<file path="src/rtl/priority_encoder_8.sv">
// ============================================================================
// Module      : priority_encoder_8
// Description : Sequential 8-to-3 encoder. Captures a request vector and
//               streams the index of every set bit, one per handshake.
//               Build option PRIORITY_ENCODER_MSB_FIRST_EN selects
//               highest-index-first ordering (default is lowest first).
// Revision    : 1.0 - initial release
// ============================================================================
`default_nettype none

module priority_encoder_8 (
    input  logic       clk,
    input  logic       rst_n,
    input  logic [7:0] In,
    input  logic       load,
    input  logic       enable,
    input  logic       ready,
    output logic [2:0] Out,
    output logic       valid,
    output logic       last,
    output logic       IDLE,
    output logic       zero
);

    typedef enum logic [0:0] {
        S_IDLE = 1'b0,
        S_EMIT = 1'b1
    } state_t;

    state_t     state;
    state_t     state_nxt;
    logic [7:0] pending;
    logic [7:0] pending_nxt;
    logic       zero_nxt;
    logic [2:0] sel_idx;
    logic       one_left;
    logic       emit_valid;

    // Selection order is the only thing the build option changes.
    always_comb begin
        sel_idx = 3'd0;
`ifdef PRIORITY_ENCODER_MSB_FIRST_EN
        for (int i = 0; i < 8; i++) begin
            if (pending[i]) sel_idx = i[2:0];
        end
`else
        for (int i = 7; i >= 0; i--) begin
            if (pending[i]) sel_idx = i[2:0];
        end
`endif
    end

    assign one_left   = (pending != 8'd0) && ((pending & (pending - 8'd1)) == 8'd0);
    assign emit_valid = (state == S_EMIT) && enable;

    always_comb begin
        state_nxt   = state;
        pending_nxt = pending;
        zero_nxt    = zero;
        if (enable) begin
            zero_nxt = 1'b0;
            case (state)
                S_IDLE: begin
                    if (load) begin
                        if (In != 8'd0) begin
                            pending_nxt = In;
                            state_nxt   = S_EMIT;
                        end else begin
                            zero_nxt = 1'b1;
                        end
                    end
                end
                S_EMIT: begin
                    // load is deliberately ignored while draining
                    if (ready) begin
                        pending_nxt          = pending;
                        pending_nxt[sel_idx] = 1'b0;
                        if (one_left) state_nxt = S_IDLE;
                    end
                end
                default: state_nxt = S_IDLE;
            endcase
        end
    end

    always_ff @(posedge clk) begin
        if (!rst_n) begin
            state   <= S_IDLE;
            pending <= 8'd0;
            zero    <= 1'b0;
        end else begin
            state   <= state_nxt;
            pending <= pending_nxt;
            zero    <= zero_nxt;
        end
    end

    assign valid = emit_valid;
    assign Out   = emit_valid ? sel_idx : 3'd0;
    assign last  = emit_valid && one_left;
    assign IDLE  = (state == S_IDLE);

endmodule

`default_nettype wire
</file>
<file path="config.mk">
export PLATFORM = ihp-sg13g2
export DESIGN_NAME = priority_encoder_8
export DESIGN_NICKNAME = d
export VERILOG_FILES = /design/src/rtl/priority_encoder_8.sv
export SDC_FILE = /design/constraint.sdc
export NUM_CORES = 1
export LEC_CHECK = 0
export ABC_AREA = 1
export ABC_CLOCK_PERIOD_IN_PS = 1600
export BUFFER_PORTS_ARGS = -buffer_cell sg13g2_buf_2
export CAP_MARGIN = 20
export CORE_AREA = 17 17 80 83
export CTS_BUF_LIST = sg13g2_buf_8
export CTS_CLUSTER_SIZE = 6
export DETAILED_ROUTE_END_ITERATION = 16
export DIE_AREA = 0 0 97 100
export HOLD_SLACK_MARGIN = 0.05
export SLEW_MARGIN = 20
export SYNTH_ARGS = -nofsm -noshare
export SYNTH_HDL_FRONTEND = slang
export SYNTH_SLANG_ARGS = --single-unit
</file>
<file path="constraint.sdc">
create_clock -name clk -period 1.6 [get_ports clk]
set_clock_uncertainty 0.15 [all_clocks]
set_input_delay 0.16 -clock clk [delete_from_list [all_inputs] [get_ports clk]]
set_output_delay 0.16 -clock clk [all_outputs]
set_load 0.05 [all_outputs]
</file>
<file path="ihp-sg13g2_excerpts/config.mk">
# Some lines of ihp-sg13g2/config.mk
# The design's config.mk overrides what is set with ?=.
export DONT_USE_CELLS += \
sg13g2_lgcp_1 \
sg13g2_sighold \
sg13g2_slgcp_1 \
sg13g2_dfrbp_2
export IO_PLACER_V ?= Metal2
export IO_PLACER_H ?= Metal3
export CORE_MARGIN ?= 17.5
export PLACE_DENSITY ?= 0.65
export MIN_ROUTING_LAYER    ?= Metal2
export MAX_ROUTING_LAYER    ?= Metal5
</file>
<file path="ihp-sg13g2_excerpts/tech.lef">
# Some lines of ihp-sg13g2/lef/sg13g2_tech.lef
LAYER Metal2
  TYPE ROUTING ;
  DIRECTION VERTICAL ;
  PITCH 0.48 ;
  WIDTH 0.20 ;
END Metal2
LAYER Metal3
  TYPE ROUTING ;
  DIRECTION HORIZONTAL ;
  PITCH 0.42 ;
  WIDTH 0.20 ;
END Metal3
LAYER Metal4
  TYPE ROUTING ;
  DIRECTION VERTICAL ;
  PITCH 0.48 ;
  WIDTH 0.20 ;
END Metal4
LAYER Metal5
  TYPE ROUTING ;
  DIRECTION HORIZONTAL ;
  PITCH 0.42 ;
  WIDTH 0.20 ;
END Metal5
# Some lines of ihp-sg13g2/lef/sg13g2_stdcell.lef
SITE CoreSite
  CLASS CORE ;
  SIZE 0.48 BY 3.78 ;
END CoreSite
</file>
<file path="ihp-sg13g2_excerpts/setRC.tcl">
# Some lines of ihp-sg13g2/setRC.tcl
# kohm/um and pF/um, for estimates until the routed wires are extracted.
set_layer_rc -layer Metal2 -resistance 2.53519E-03 -capacitance 1.69121E-04
set_layer_rc -layer Metal3 -resistance 1.54329E-03 -capacitance 1.82832E-04
set_layer_rc -layer Metal4 -resistance 6.31424E-04 -capacitance 1.66454E-04
set_layer_rc -layer Metal5 -resistance 6.84051E-04 -capacitance 8.57431E-05
set_wire_rc -signal -resistance 2.07259E-03 -capacitance 1.73072E-04
set_wire_rc -clock -resistance 2.48603E-03 -capacitance 1.44812E-04
</file>
<file path="ihp-sg13g2_excerpts/cells.lib">
/* Excerpt of the cell library that the flow read, with its values unchanged. It holds, for a
   selection of cell families, the type with the most total area after synthesis of the first run.
   It also covers part of the worst setup path after layout of the first run. Some of that path's
   arcs have their delay table, with only the index points near the path's slews and loads. Further
   tables are examples, with their first few index points only. Other cells, attributes and tables
   are omitted. */
/* ihp-sg13g2/lib/sg13g2_stdcell_typ_1p20V_25C.lib */
library (sg13g2_stdcell_typ_1p20V_25C) {
  delay_model : table_lookup;
  capacitive_load_unit (1,pf);
  leakage_power_unit : "1pW";
  time_unit : "1ns";
  voltage_unit : "1V";
  nom_temperature : 25;
  nom_voltage : 1.2;
  operating_conditions (sg13g2_stdcell_typ_1p20V_25C) {
    process : 1;
    temperature : 25;
    voltage : 1.2;
  }
  lu_table_template (TIMING_DELAY_7x7ds1) {
    variable_1 : input_net_transition;
    variable_2 : total_output_net_capacitance;
  }
  power_lut_template (passive_POWER_7x1ds1) {
    variable_1 : input_transition_time;
  }
  cell (sg13g2_and3_1) {
    area : 12.7008;
    pin (X) {
      direction : "output";
      function : "(A*B*C)";
      timing () {
        related_pin : "A";
        timing_sense : positive_unate;
        timing_type : combinational;
        cell_rise (TIMING_DELAY_7x7ds1) {
          index_1 ("0.0186, 0.0966");
          index_2 ("0.001, 0.0234");
          values ( \
            "0.0899004, 0.165508", \
            "0.1217, 0.197818" \
          );
        }
      }
    }
    pin (A) {
      direction : "input";
      capacitance : 0.00253572;
      rise_capacitance : 0.0025286;
      fall_capacitance : 0.00254283;
    }
    pin (B) {
      direction : "input";
      capacitance : 0.00251441;
      rise_capacitance : 0.00255653;
      fall_capacitance : 0.00247229;
    }
    pin (C) {
      direction : "input";
      capacitance : 0.00252248;
      rise_capacitance : 0.00257661;
      fall_capacitance : 0.00246835;
    }
  }
  cell (sg13g2_dfrbpq_1) {
    area : 48.9888;
    cell_leakage_power : 510.516;
    pin (Q) {
      direction : "output";
      function : "IQ";
      timing () {
        related_pin : "CLK";
        timing_sense : non_unate;
        timing_type : rising_edge;
        cell_fall (TIMING_DELAY_7x7ds1) {
          index_1 ("0.0186, 0.0966");
          index_2 ("0.001, 0.0234");
          values ( \
            "0.154285, 0.209118", \
            "0.191894, 0.246853" \
          );
        }
      }
    }
    pin (CLK) {
      direction : "input";
      capacitance : 0.00276968;
      rise_capacitance : 0.00296935;
      fall_capacitance : 0.00253673;
      internal_power () {
        rise_power (passive_POWER_7x1ds1) {
          index_1 ("0.0186, 0.0966, 0.174");
          values ( \
            "0.0110468, 0.0106605, 0.0106869" \
          );
        }
      }
    }
    pin (D) {
      direction : "input";
      capacitance : 0.00141962;
      rise_capacitance : 0.00140953;
      fall_capacitance : 0.00142972;
    }
    pin (RESET_B) {
      direction : "input";
      capacitance : 0.00508666;
      rise_capacitance : 0.00509659;
      fall_capacitance : 0.00507838;
    }
    ff (IQ,IQN) {
      clear : "RESET_B'";
      clocked_on : "CLK";
      next_state : "D";
    }
  }
  cell (sg13g2_inv_1) {
    area : 5.4432;
    pin (Y) {
      direction : "output";
      function : "!(A)";
      timing () {
        related_pin : "A";
        timing_sense : negative_unate;
        timing_type : combinational;
        cell_rise (TIMING_DELAY_7x7ds1) {
          index_1 ("0.0186, 0.0966");
          index_2 ("0.001, 0.0234, 0.039");
          values ( \
            "0.0205647, 0.0848969, 0.128137", \
            "0.0398334, 0.127379, 0.172342" \
          );
        }
      }
    }
    pin (A) {
      direction : "input";
      capacitance : 0.00286745;
      rise_capacitance : 0.0029192;
      fall_capacitance : 0.00281571;
    }
  }
  cell (sg13g2_nand2_1) {
    area : 7.2576;
    cell_leakage_power : 81.2456;
    pin (Y) {
      direction : "output";
      function : "!(A*B)";
      timing () {
        related_pin : "B";
        timing_sense : negative_unate;
        timing_type : combinational;
        cell_fall (TIMING_DELAY_7x7ds1) {
          index_1 ("0.0186, 0.0966");
          index_2 ("0.001, 0.0234, 0.039");
          values ( \
            "0.0350609, 0.128175, 0.191859", \
            "0.0596944, 0.16506, 0.229528" \
          );
        }
      }
    }
    pin (A) {
      direction : "input";
      capacitance : 0.00288593;
      rise_capacitance : 0.00292764;
      fall_capacitance : 0.00284422;
    }
    pin (B) {
      direction : "input";
      capacitance : 0.00297812;
      rise_capacitance : 0.00309603;
      fall_capacitance : 0.0028602;
    }
  }
  cell (sg13g2_nor2_1) {
    area : 7.2576;
    cell_leakage_power : 82.9235;
    pin (Y) {
      direction : "output";
      function : "!(A+B)";
      timing () {
        related_pin : "B";
        timing_sense : negative_unate;
        timing_type : combinational;
        cell_rise (TIMING_DELAY_7x7ds1) {
          index_1 ("0.0186, 0.0966, 0.174");
          index_2 ("0.001, 0.0234");
          values ( \
            "0.0354437, 0.167884", \
            "0.0583183, 0.203188", \
            "0.0706742, 0.236449" \
          );
        }
      }
    }
    pin (A) {
      direction : "input";
      capacitance : 0.00304068;
      rise_capacitance : 0.00301218;
      fall_capacitance : 0.00306918;
    }
    pin (B) {
      direction : "input";
      capacitance : 0.00291906;
      rise_capacitance : 0.00299277;
      fall_capacitance : 0.00284534;
    }
  }
}
</file>
Word-level counts from Yosys, hierarchy flattened
Cells that the tools add are included.

Input bits: 13. Register bits after elaboration: 10. Logic and storage cells: 44. Output and inout bits: 7.

$add $sub $neg: 1. Multiplexer cells: 23. Reductions and logical operators: 8. $lt $le $gt $ge: 2. Bitwise operators: 4. Eq/ne operators: 3.

Operators by type and width (number): $mux W3 (9); $mux W8 (3); $and A8 B8 Y8 (2); $pmux W8 S2 (1); $reduce_bool A8 Y1 (2); $logic_not A8 Y1 (1); $mux W1 (8); $not A8 Y8 (1); $sub A8 B1 Y8 const B (1); $logic_and A1 B1 Y1 (4); $lt A3 B4 Y1 const B (1); $ne A2 B2 Y1 const B (2); $reduce_and A4 Y1 (1); $demux W1 S3 (1); $ge A3 B1 Y1 const B (1); $ne A2 B1 Y1 const B (1); $pmux W1 S2 (1); $not A1 Y1 (1).

Depth between registers and ports, before layout
Gate-level depths: netlist of the first run.

Depth after elaboration: 16. Depth in mapped cells: 10. Mapped depth without buffers: 10.

Least setup slack after synthesis of the first run
OpenSTA, ideal clock, no wires.

Kind: reg-to-output. Start point: register state. End point: output port Out[0]. Data required time: 1290 ps. Slack: 328 ps. Buffers on the path: 0. Arrival: 962 ps. Stages on the path, launching flop included: 5. Path through: dfrbpq_1 > nand2_1 > inv_1 > nand2_1 > a21oi_1.

Cells in the longest elaborated chain, start to end: 2.

Ends and longest elaborated chain: start, declared (line 30) `state_t state;`; start signal, assigned (line 92) `state <= state_nxt;`; $logic_and A1 B1 Y1 (line 54) `assign emit_valid = (state == S_EMIT) && enable;`; net valid (line 19) `output logic valid,`; $mux W3 (line 99) `assign Out = emit_valid ? sel_idx : 3'd0;`; end, declared (line 18) `output logic [2:0] Out,`.

The timed path passes the listed nets, and every way through them passes these cells.

Worst setup path in the final report of the first run
Start point: register pending[0]. End point: output port last.

Cells in the longest elaborated chain, start to end: 5. Elaborated cells between the ends (all ways): 6. Those cells by class: add/sub: 1; bitwise: 1; reduce/logical: 4.

Ends and longest elaborated chain: start, declared (line 32) `logic [7:0] pending;`; start signal, assigned (line 93) `pending <= pending_nxt;`; $sub A8 B1 Y8 (line 53) `assign one_left = (pending != 8'd0) && ((pending & (pending - 8'd1)) == 8'd0);`; $and A8 B8 Y8 (line 53); $logic_not A8 Y1 (line 53); $logic_and A1 B1 Y1 * (line 53); $logic_and A1 B1 Y1 * (line 100) `assign last = emit_valid && one_left;`; end, declared (line 20) `output logic last,`.

Every way passes the cells marked *; elsewhere a longest branch is shown, timed or not.

Use of the excerpt's cells after synthesis of the first run
Cells by type: dfrbpq_1 (number 10, total area 489.9 um^2); nand2_1 (number 21, total area 152.4 um^2); nor2_1 (number 17, total area 123.4 um^2); inv_1 (number 14, total area 76.2 um^2); and3_1 (number 1, total area 12.7 um^2); types not in the excerpt (14) (number 48, total area 453.6 um^2); total (number 111, total area 1308.1 um^2).

Worst setup path after layout of the first run, arc by arc
Extracted parasitics: loads include the wires, and delays are computed at the effective capacitance, not at the whole load.

Kind: reg-to-output. Launch clock arrival: 0.1234 ns.

Arcs: dfrbpq_1 (pins CLK -> Q, edges rise -> fall, wire delay to the input 0.0000 ns, input transition 0.0250 ns, fanout 4, output load 0.0191 pF, arc delay 0.2014 ns, output arrival 0.3249 ns); inv_1 (pins A -> Y, edges fall -> rise, wire delay to the input 0.0001 ns, input transition 0.0662 ns, fanout 2, output load 0.0074 pF, arc delay 0.0546 ns, output arrival 0.3796 ns); nand2_1 (pins B -> Y, edges rise -> fall, wire delay to the input 0.0000 ns, input transition 0.0451 ns, fanout 3, output load 0.0143 pF, arc delay 0.1010 ns, output arrival 0.4807 ns); nand2_1 (pins A -> Y, edges fall -> rise, wire delay to the input 0.0001 ns, input transition 0.0936 ns, fanout 2, output load 0.0103 pF, arc delay 0.0780 ns, output arrival 0.5588 ns); nand2_1 (pins A -> Y, edges rise -> fall, wire delay to the input 0.0001 ns, input transition 0.0627 ns, fanout 1, output load 0.0044 pF, arc delay 0.0587 ns, output arrival 0.6176 ns); nor2_1 (pins B -> Y, edges fall -> rise, wire delay to the input 0.0000 ns, input transition 0.0436 ns, fanout 1, output load 0.0060 pF, arc delay 0.0730 ns, output arrival 0.6907 ns); nand2_1 (pins A -> Y, edges rise -> fall, wire delay to the input 0.0001 ns, input transition 0.0696 ns, fanout 1, output load 0.0040 pF, arc delay 0.0591 ns, output arrival 0.7498 ns); nor2_1 (pins A -> Y, edges fall -> rise, wire delay to the input 0.0000 ns, input transition 0.0429 ns, fanout 2, output load 0.0068 pF, arc delay 0.0837 ns, output arrival 0.8335 ns); and3_1 (pins A -> X, edges rise -> rise, wire delay to the input 0.0000 ns, input transition 0.0738 ns, fanout 1, output load 0.0038 pF, arc delay 0.1217 ns, output arrival 0.9553 ns); buf_2 (pins A -> X, edges rise -> rise, wire delay to the input 0.0000 ns, input transition 0.0357 ns, fanout 1, output load 0.0530 pF, arc delay 0.1428 ns, output arrival 1.0981 ns).

Arrival: 1.0990 ns. Data required time: 1.2900 ns. Slack: 0.1910 ns.

==> out/metrics.cfg, run 1 <==
[cts]
cts_buffers = 3
root_buffer = buf_8
clockBufferDepth = 2
cts_setup_buffers = 0
clk_pin_slew_ns = 0.02
h-tree-depth = 1
clock_sinks = 10
insertion_delay_ns = 0.12
cts_tree = built
ctsHoldBuffers = 0
cts_resized = 0

[power_and_ir_drop]
comb_power_share = 0.175
p_seq_frac = 0.538
internal-power_uw = 541
switching_share = 0.217
powerDensity_nw_per_um2 = 427
pwr-share-clk = 0.287
total_leakage_power_nw = 141
p_sw_uw = 150
ir_drop_mv = 4.26

[global_routing]
grt.overflow.total = 0
grt_first_pass_wirelength_mm = 4.44
track_usage = 0.0441
antenna_found_initial = 0
grt_pass1_vias = 757
grt_max_degree = 9

[routing]
wl_metal2_mm = 1.38
wirelength_mm = 2.75
drc = 0
vias_per_cell = 5.41
wl_metal4_microns = 111
ant_nets = 0
dr.pass1.iters = 4
dr_total_vias = 768
drt_iter0_markers = 96
metal3_length_mm = 1.27
wl_per_cell_microns = 19.4

[floorplan]
die_h_microns = 100
rows = 16
tapCellCount = 0
die-area_sq_um = 9700
top_level_ports = 20
die_w_microns = 97
start_util = 0.347
core_sq_um = 3770

[critical_path]
cp.arrival_ns = 1.10
r2r-start = state
cp_max_fo = 4
critical_path_class = reg2out
reg2reg_depth = 6
crit_top_cell = nand2_1
crit_path_end = last
worstSetupStartpointType = register
cpMaxStageDelayCell = dfrbpq_1
crit_chain = inv_1, nand2_1, nand2_1, nand2_1, nor2_1, nand2_1, nor2_1, and3_1, buf_2
r2r-end = pending[4]
r2r_slack_ns = 0.35
worstPathRequired_ns = 1.29
cpPeakStageDelay_ns = 0.20
cp-startpoint = pending[0]
end_kind = primary output

[timing]
rsz0062_at_grt = no
drv_fanout = 0
drv_slew = 0
hold_viol = 0
slew-limit-headroom = 0.914
post-route-period-util = 0.881
max_freq_mhz = 710
tns_ns = 0
setup_violations = 0
holdWs_ns = 0.0823
worst_slew_pin_slew_ns = 0.216
period_minus_slack_ns = 1.41

[finish]
drive_gt1_frac = 0.218
layout_commonest_cell = nand2_1
multiInputGateArea_sq_um = 709
nNetsFinal = 157
regArea_sq_um = 490
final_cell_mix = 21 x nand2_1, 19 x buf_2, 17 x nor2_1, 14 x inv_1, 12 x a21oi_1
n_fill_cell = 247
n_antenna_cell = 0
area_delta_synth_final_pct = 23.6

[place]
port_buffers = 19
post-dp-hpwl_mm = 2.30
gp_congestion = 0.515

[min_path]
hp-start = In[4]
hp-class = in2reg
min_path_cells = 3

[logic_synthesis]
synth-seq-cells = 10
synth_cell_types = 19
syn_inst = 111
synthTopCellsByArea = dfrbpq_1 37%, nand2_1 12%, nor2_1 9.4%
synth_top_area_frac = 0.374
yosysSeqAreaShare = 0.374
post_synth.cell_area_avg_sq_um = 11.8
yosys_warnings = 1
syn-cell-area_sq_um = 1310
yosys.area.top_type = dfrbpq_1

[status]
outcome = complete, no violations

[run]
drv_cap = 0

==> critical path: cells and delay by family, from the launching register on <==
kind,cells,cell delay [ns]
and+or+nand+nor,7,0.57
buffers and inverters,2,0.19
DFF,1,0.20
==> synthesized netlist by cell type (all sizes together) <==
master / n
nand3: 5
nand2: 21
nor2b: 1
nand3b: 1
nand2b: 3
nor3: 4
inv: 16
dfrbpq: 10
o21ai: 10
buf: 1
and3: 1
a21oi: 13
tiehi: 1
a22oi: 1
nor2: 23
==> final cells by class <==
type,count,share of cell area
repair buffers,20,0.111
multi-input cells,83,0.439
clock buffers,3,0.0438
tie cells,10,0.0449
flip-flops and latches,10,0.303
inverters,16,0.0584
==> per-stage QoR <==
| stage | power, mW | cell area [sq um] | worst slack [ns] | cells | util |
|---|---|---|---|---|---|
| 2_1_floorplan | 0.457 | 1370 | 0.328 | 120 | - |
| 3_3_place_gp | 0.493 | 1550 | 0.338 | 139 | 0.410 |
| 3_5_place_dp | 0.494 | 1550 | 0.340 | 139 | 0.410 |
| 4_1_cts | 0.698 | 1620 | 0.194 | 142 | 0.428 |
| 5_1_grt | 0.726 | 1620 | 0.126 | 142 | 0.428 |
| 6_report | 0.691 | 1620 | 0.191 | 142 | 0.428 |
==> registers in the layout (all words and copies together), names as in the netlist <==
name     cells
state        1
pending      8
zero         1
==> cells by family (layout without fill, tap and decap cells) <==
family                 Yosys count  count (layout)  synth area share
DFF                             10              10             0.374
and+or+nand+nor                 59              59             0.370
other                            1              10           0.00555
AOI/OAI and AO/OA               24              24             0.172
buffers and inverters           17              39            0.0777
==> power by group through the flow <==
stage	clock network, mW	logic [mW]	registers [mW]
final	0.198	0.121	0.372
after global routing	0.218	0.135	0.374
after CTS	0.206	0.120	0.372
after detailed placement	0	0.119	0.375
after global placement	0	0.119	0.374
after floorplan	0	0.0856	0.371
==> routing by layer <==
layer	up-vias	track usage	part of all wire
Metal5	-	0	0
Metal4	0	0	0.040
Metal3	15	0.0668	0.46
Metal2	336	0.117	0.50
Metal1	417	-	-
==> how the worst min path moves through the flow <==
stage,end,slack [ns]
2_1_floorplan,pending[1],0.1
5_1_grt,pending[0],0.09
3_3_place_gp,zero,0.15
6_report,pending[4],0.08
3_5_place_dp,zero,0.16
4_1_cts,pending[4],0.08
(Power assumes the default switching activity.)
==> run 2: changes to the inputs <==
--- a/config.mk
+++ b/config.mk
@@ -10,9 +10,9 @@
 export BUFFER_PORTS_ARGS = -buffer_cell sg13g2_buf_2
 export CAP_MARGIN = 20
-export CORE_AREA = 17 17 80 83
+export CORE_AREA = 22 22 85 88
 export CTS_BUF_LIST = sg13g2_buf_8
 export CTS_CLUSTER_SIZE = 6
 export DETAILED_ROUTE_END_ITERATION = 16
-export DIE_AREA = 0 0 97 100
+export DIE_AREA = 0 0 107 110
 export HOLD_SLACK_MARGIN = 0.05
 export SLEW_MARGIN = 20
@@ -20,2 +20,3 @@
 export SYNTH_HDL_FRONTEND = slang
 export SYNTH_SLANG_ARGS = --single-unit
+export TNS_END_PERCENT = 1
--- a/constraint.sdc
+++ b/constraint.sdc
@@ -3,3 +3,3 @@
 set_input_delay 0.16 -clock clk [delete_from_list [all_inputs] [get_ports clk]]
 set_output_delay 0.16 -clock clk [all_outputs]
-set_load 0.05 [all_outputs]
+set_load 0.02 [all_outputs]
==> run 2 against run 1 <==
  * Combinational power shrank 4%
  * Maximum frequency shrank 0.28%
  * First-iteration DRC count is 44% lower
  * Highest routed layer unchanged
  * Die area grew 21%
==> out/metrics.cfg, run 2 (synthesis gave the netlist of run 1 again) <==
[status]
outcome = complete, no violations

[power_and_ir_drop]
ir_drop_mv = 3.86
p_sw_uw = 149
comb_power_share = 0.168
powerDensity_nw_per_um2 = 427
p_seq_frac = 0.539
total_leakage_power_nw = 153
internal-power_uw = 541
switching_share = 0.216
pwr-share-clk = 0.292
power.total_uw = 690

[routing]
wirelength_mm = 3.03
vias_per_cell = 5.37
wl_per_cell_microns = 21.3
dr.pass1.iters = 4
drc = 0
dr_total_vias = 763
drt_iter0_markers = 54
ant_nets = 0

[floorplan]
die-area_sq_um = 11800
core_sq_um = 4040
start_util = 0.324
tapCellCount = 0
rows = 17
die_w_microns = 107
die_h_microns = 110
top_level_ports = 20

[cts]
clk_pin_slew_ns = 0.02
clockBufferDepth = 2
insertion_delay_ns = 0.12
cts_tree = built
ctsHoldBuffers = 0
cts_buffers = 3
root_buffer = buf_8
h-tree-depth = 1
clock_sinks = 10
cts_resized = 0
cts_setup_buffers = 0

[min_path]
hp-class = in2reg

[global_routing]
grt_pass1_vias = 773
busiest_layer = Metal2
grt_max_degree = 9
antenna_found_initial = 0
metal2_usage = 0.108
grt_util_metal4 = 0.00163
grt_first_pass_wirelength_mm = 4.82
track_usage = 0.0382
grt.overflow.total = 0
use_metal3 = 0.0497

[critical_path]
cp.arrival_ns = 1.10
cp_num_buf_inv = 2
critical-path-top-delay-family = simple AND/OR/NAND/NOR gates
critical_path_class = reg2out
cpPeakStageDelay_ns = 0.21
end_kind = primary output
crit_top_cell = nand2_1
worstPathRequired_ns = 1.29
cpMaxStageDelayCell = dfrbpq_1
crit_chain = inv_1, nand2_1, nand2_1, nand2_1, nor2_1, nand2_1, nor2_1, and3_1, buf_2
worstSetupStartpointType = register
cp_max_fo = 4

[timing]
post-route-period-util = 0.883
hold_viol = 0
setup_violations = 0
drv_fanout = 0
rsz0062_at_grt = no
period_minus_slack_ns = 1.41
holdWs_ns = 0.0886
worst_slew_pin_slew_ns = 0.191
max_freq_mhz = 708
tns_ns = 0
post-route-worst-setup-slack_ns = 0.187
drv_slew = 0
slew-limit-headroom = 0.924

[finish]
n_fill_cell = 293
top_register = pending
layout_commonest_cell = nand2_1
area_delta_synth_final_pct = 23.6
largest_reg_flops = 8
nNetsFinal = 157
final_util = 0.400
final_cell_mix = 21 x nand2_1, 19 x buf_2, 17 x nor2_1, 14 x inv_1, 12 x a21oi_1
drive_gt1_frac = 0.218
n_antenna_cell = 0
top_regs = pending: 8 flops, state: 1 flops, zero: 1 flops

[run]
drv_cap = 0

[place]
post-dp-hpwl_mm = 2.61
port_buffers = 19
gp_congestion = 0.477
dp_slack_ns = 0.325

## run 2: cell counts in the layout (fill, tap and decap cells not counted)
No cell type changed its count.
## run 2: per-stage QoR
step	instances	instance area (sq um)
after floorplan	120	1370
after global placement	139	1550
after detailed placement	139	1550
after CTS	142	1620
after global routing	142	1620
final	142	1620
## run 2: worst register-to-register path, stage by stage (launching register included)
cell	delay, ns
dfrbpq_1	0.21
inv_1	0.06
nand2_1	0.12
nand2_1	0.08
nand2_1	0.07
nor2_1	0.06
nand2_1	0.05
nor2_1	0.09
nand3_1	0.10
nand2_1	0.06
a21oi_1	0.07
## run 2: power groups by stage
stage	clock network [mW]	registers, mW	logic [mW]
2_1_floorplan	0	0.371	0.0786
3_3_place_gp	0	0.374	0.113
3_5_place_dp	0	0.375	0.116
4_1_cts	0.207	0.372	0.117
5_1_grt	0.220	0.374	0.131
6_report	0.202	0.372	0.116
## run 2: cell type report
type / count / area, sq um / share of cell area
sequential: 10 / 490 / 0.303
timing repair buffer: 20 / 180 / 0.111
inverter: 16 / 94.3 / 0.0584
multi-input combinational: 83 / 709 / 0.439
clock buffer: 3 / 70.8 / 0.0438
tie: 10 / 72.6 / 0.0449
## run 2: worst paths after layout
path                            startpoint    endpoint  slack [ns]  depth (start not counted)
worst min register to register        zero        zero        0.16                          2
worst max register to register  pending[0]       state        0.35                         10
worst min-delay path                 rst_n  pending[3]        0.09                          3
worst max-delay path            pending[0]        last        0.19                          9
## run 2: per-layer routing
layer | share of wire | wire length [microns]
Metal2 | 0.57 | 1730
Metal3 | 0.38 | 1150
Metal4 | 0.049 | 149
Metal5 | 0 | 0
==> run 3: changes to the inputs <==
ABC_CLOCK_PERIOD_IN_PS = 1300   (was 1600)
SETUP_SLACK_MARGIN = 0.4   (was unset)
clock period = 1.3 ns   (was 1.6 ns; I/O delays follow)
==> run 3 against run 2 <==
  * Utilization rose by 6.6 points
  * Worst hold slack got worse by 0.029 ns
  * Final area rose by 16%
  * Global-route usage rose by 0.34 points
  * First-iteration DRC count fell by 33%
  * Setup slack got worse by 0.18 ns
  * Count of clock-buffer cells in the layout did not move
==> out/metrics.cfg, run 3 (synthesis gave the netlist of run 1 again) <==
[cts]
cts_buffers = 3
insertion_delay_ns = 0.12
h-tree-depth = 1
clockBufferDepth = 2
root_buffer = buf_8
cts_tree = built
clock_sinks = 10
clk_pin_slew_ns = 0.03

[routing]
drc = 0
dr_total_vias = 816
dr.pass1.iters = 4
wl_per_cell_microns = 20.2
wirelength_mm = 3.27
metal3_length_mm = 1.36
wl_metal2_mm = 1.84
wl_metal4_microns = 77
drt_iter0_markers = 36
ant_nets = 0
highest_layer = Metal4
vias_per_cell = 5.04

[place]
placed_cells = 140
placed_area_sq_um = 1590
gp_congestion = 0.508
dp_slack_ns = 0.107
port_buffers = 19
post-dp-hpwl_mm = 2.51

[timing]
post-route-period-util = 0.996
setup_violations = 0
tns_ns = 0
rsz0062_at_grt = yes
drv_fanout = 0
drv_slew = 0
slew-limit-headroom = 0.917
max_freq_mhz = 772
period_minus_slack_ns = 1.29
holdWs_ns = 0.0599
post-route-worst-setup-slack_ns = 0.00515
hold_viol = 0
worst_slew_pin_slew_ns = 0.209

[critical_path]
critical-path-top-delay-family = simple AND/OR/NAND/NOR gates
cp_max_fo = 4
worstPathRequired_ns = 1.02
crit_chain = nor2_2, nand3_1, buf_1, o21ai_1, and3_2, buf_8
cp.arrival_ns = 1.01
critical_path_class = reg2out
worstSetupStartpointType = register
cpPeakStageDelay_ns = 0.20
cpMaxStageDelayCell = dfrbpq_2
cp_num_buf_inv = 2
end_kind = primary output

[power_and_ir_drop]
power.total_uw = 916
pwr-share-clk = 0.276
internal-power_uw = 707
ir_drop_mv = 3.86
switching_share = 0.229
p_seq_frac = 0.507
p_sw_uw = 209
comb_power_share = 0.217
powerDensity_nw_per_um2 = 487
total_leakage_power_nw = 141

[finish]
top_register = pending
n_antenna_cell = 0
largest_reg_flops = 8
final_util = 0.466
drive_gt1_frac = 0.364
fin_cells = 162
area_delta_synth_final_pct = 43.8
layout_commonest_cell = buf_2
nNetsFinal = 176
postLayoutCellArea_sq_um = 1880
n_fill_cell = 271
top_regs = pending: 8 flops, state: 1 flops, zero: 1 flops
final_cell_mix = 18 x buf_2, 17 x buf_1, 14 x nor2_1, 12 x nand2_1, 11 x a21oi_1

[global_routing]
grt_pass1_vias = 867
grt_max_degree = 9
grt.overflow.total = 0
antenna_found_initial = 0
grt_first_pass_wirelength_mm = 5.22
track_usage = 0.0416

[floorplan]
die_h_microns = 110
start_util = 0.324
die_w_microns = 107
core_sq_um = 4040
rows = 17
top_level_ports = 20
tapCellCount = 0
die-area_sq_um = 11800

[status]
outcome = complete, no violations

[min_path]
hp-class = in2reg

[run]
drv_cap = 0

[run 3: cell types whose count changed in the layout (fill, tap and decap cells not counted), moves of 7 or more]
cell / previous run / this run
nand2_2: 0 / 9
dfrbpq_2: 0 / 7
dfrbpq_1: 10 / 3
buf_1: 1 / 17
nand2_1: 21 / 12
[run 3: path summary, 6_finish.rpt]
kind	from	end	slack, ns	depth (start not counted)
setup / recovery	pending[0]	last	0.005	6
hold / removal	In[4]	pending[4]	0.06	3
setup reg to reg	pending[0]	pending[7]	0.06	8
hold reg to reg	zero	zero	0.16	2
[run 3: repair_timing]
item                                   4_1_cts  5_1_grt
hold buffers                                 2        0
endpoints found under the hold margin        4        0
pin swaps                                    7        8
resized for setup                            7       10
setup endpoints to repair                   16       16
setup buffers                               15        1
[run 3: power groups by stage]
stage / clock, mW / sequential [mW] / combinational [mW]
2_1_floorplan: 0 / 0.461 / 0.103
3_3_place_gp: 0 / 0.465 / 0.147
3_5_place_dp: 0 / 0.464 / 0.149
4_1_cts: 0.259 / 0.462 / 0.186
5_1_grt: 0.271 / 0.467 / 0.220
6_report: 0.253 / 0.464 / 0.199
[run 3: per-layer routing]
| layer | GRT usage | vias to the layer above |
|---|---|---|
| Metal1 | - | 457 |
| Metal2 | 0.112 | 341 |
| Metal3 | 0.0605 | 18 |
| Metal4 | 0 | 0 |
| Metal5 | 0 | - |
[run 3: area by class of cell]
cell class,instances,area (sq um),share of cell area
Clock inverter,1,5.44,0.00289
Tie cell,10,72.6,0.0386
Clock buffer,3,70.8,0.0376
Inverter,16,107,0.0569
Timing Repair Buffer,39,357,0.190
Sequential cell,10,503,0.267
Multi-Input combinational cell,83,766,0.407
[run 3: tightest hold or removal path, cell delays in order]
cell	delay, ns
buf_2	0.06
nand2_1	0.04
a21oi_1	0.06
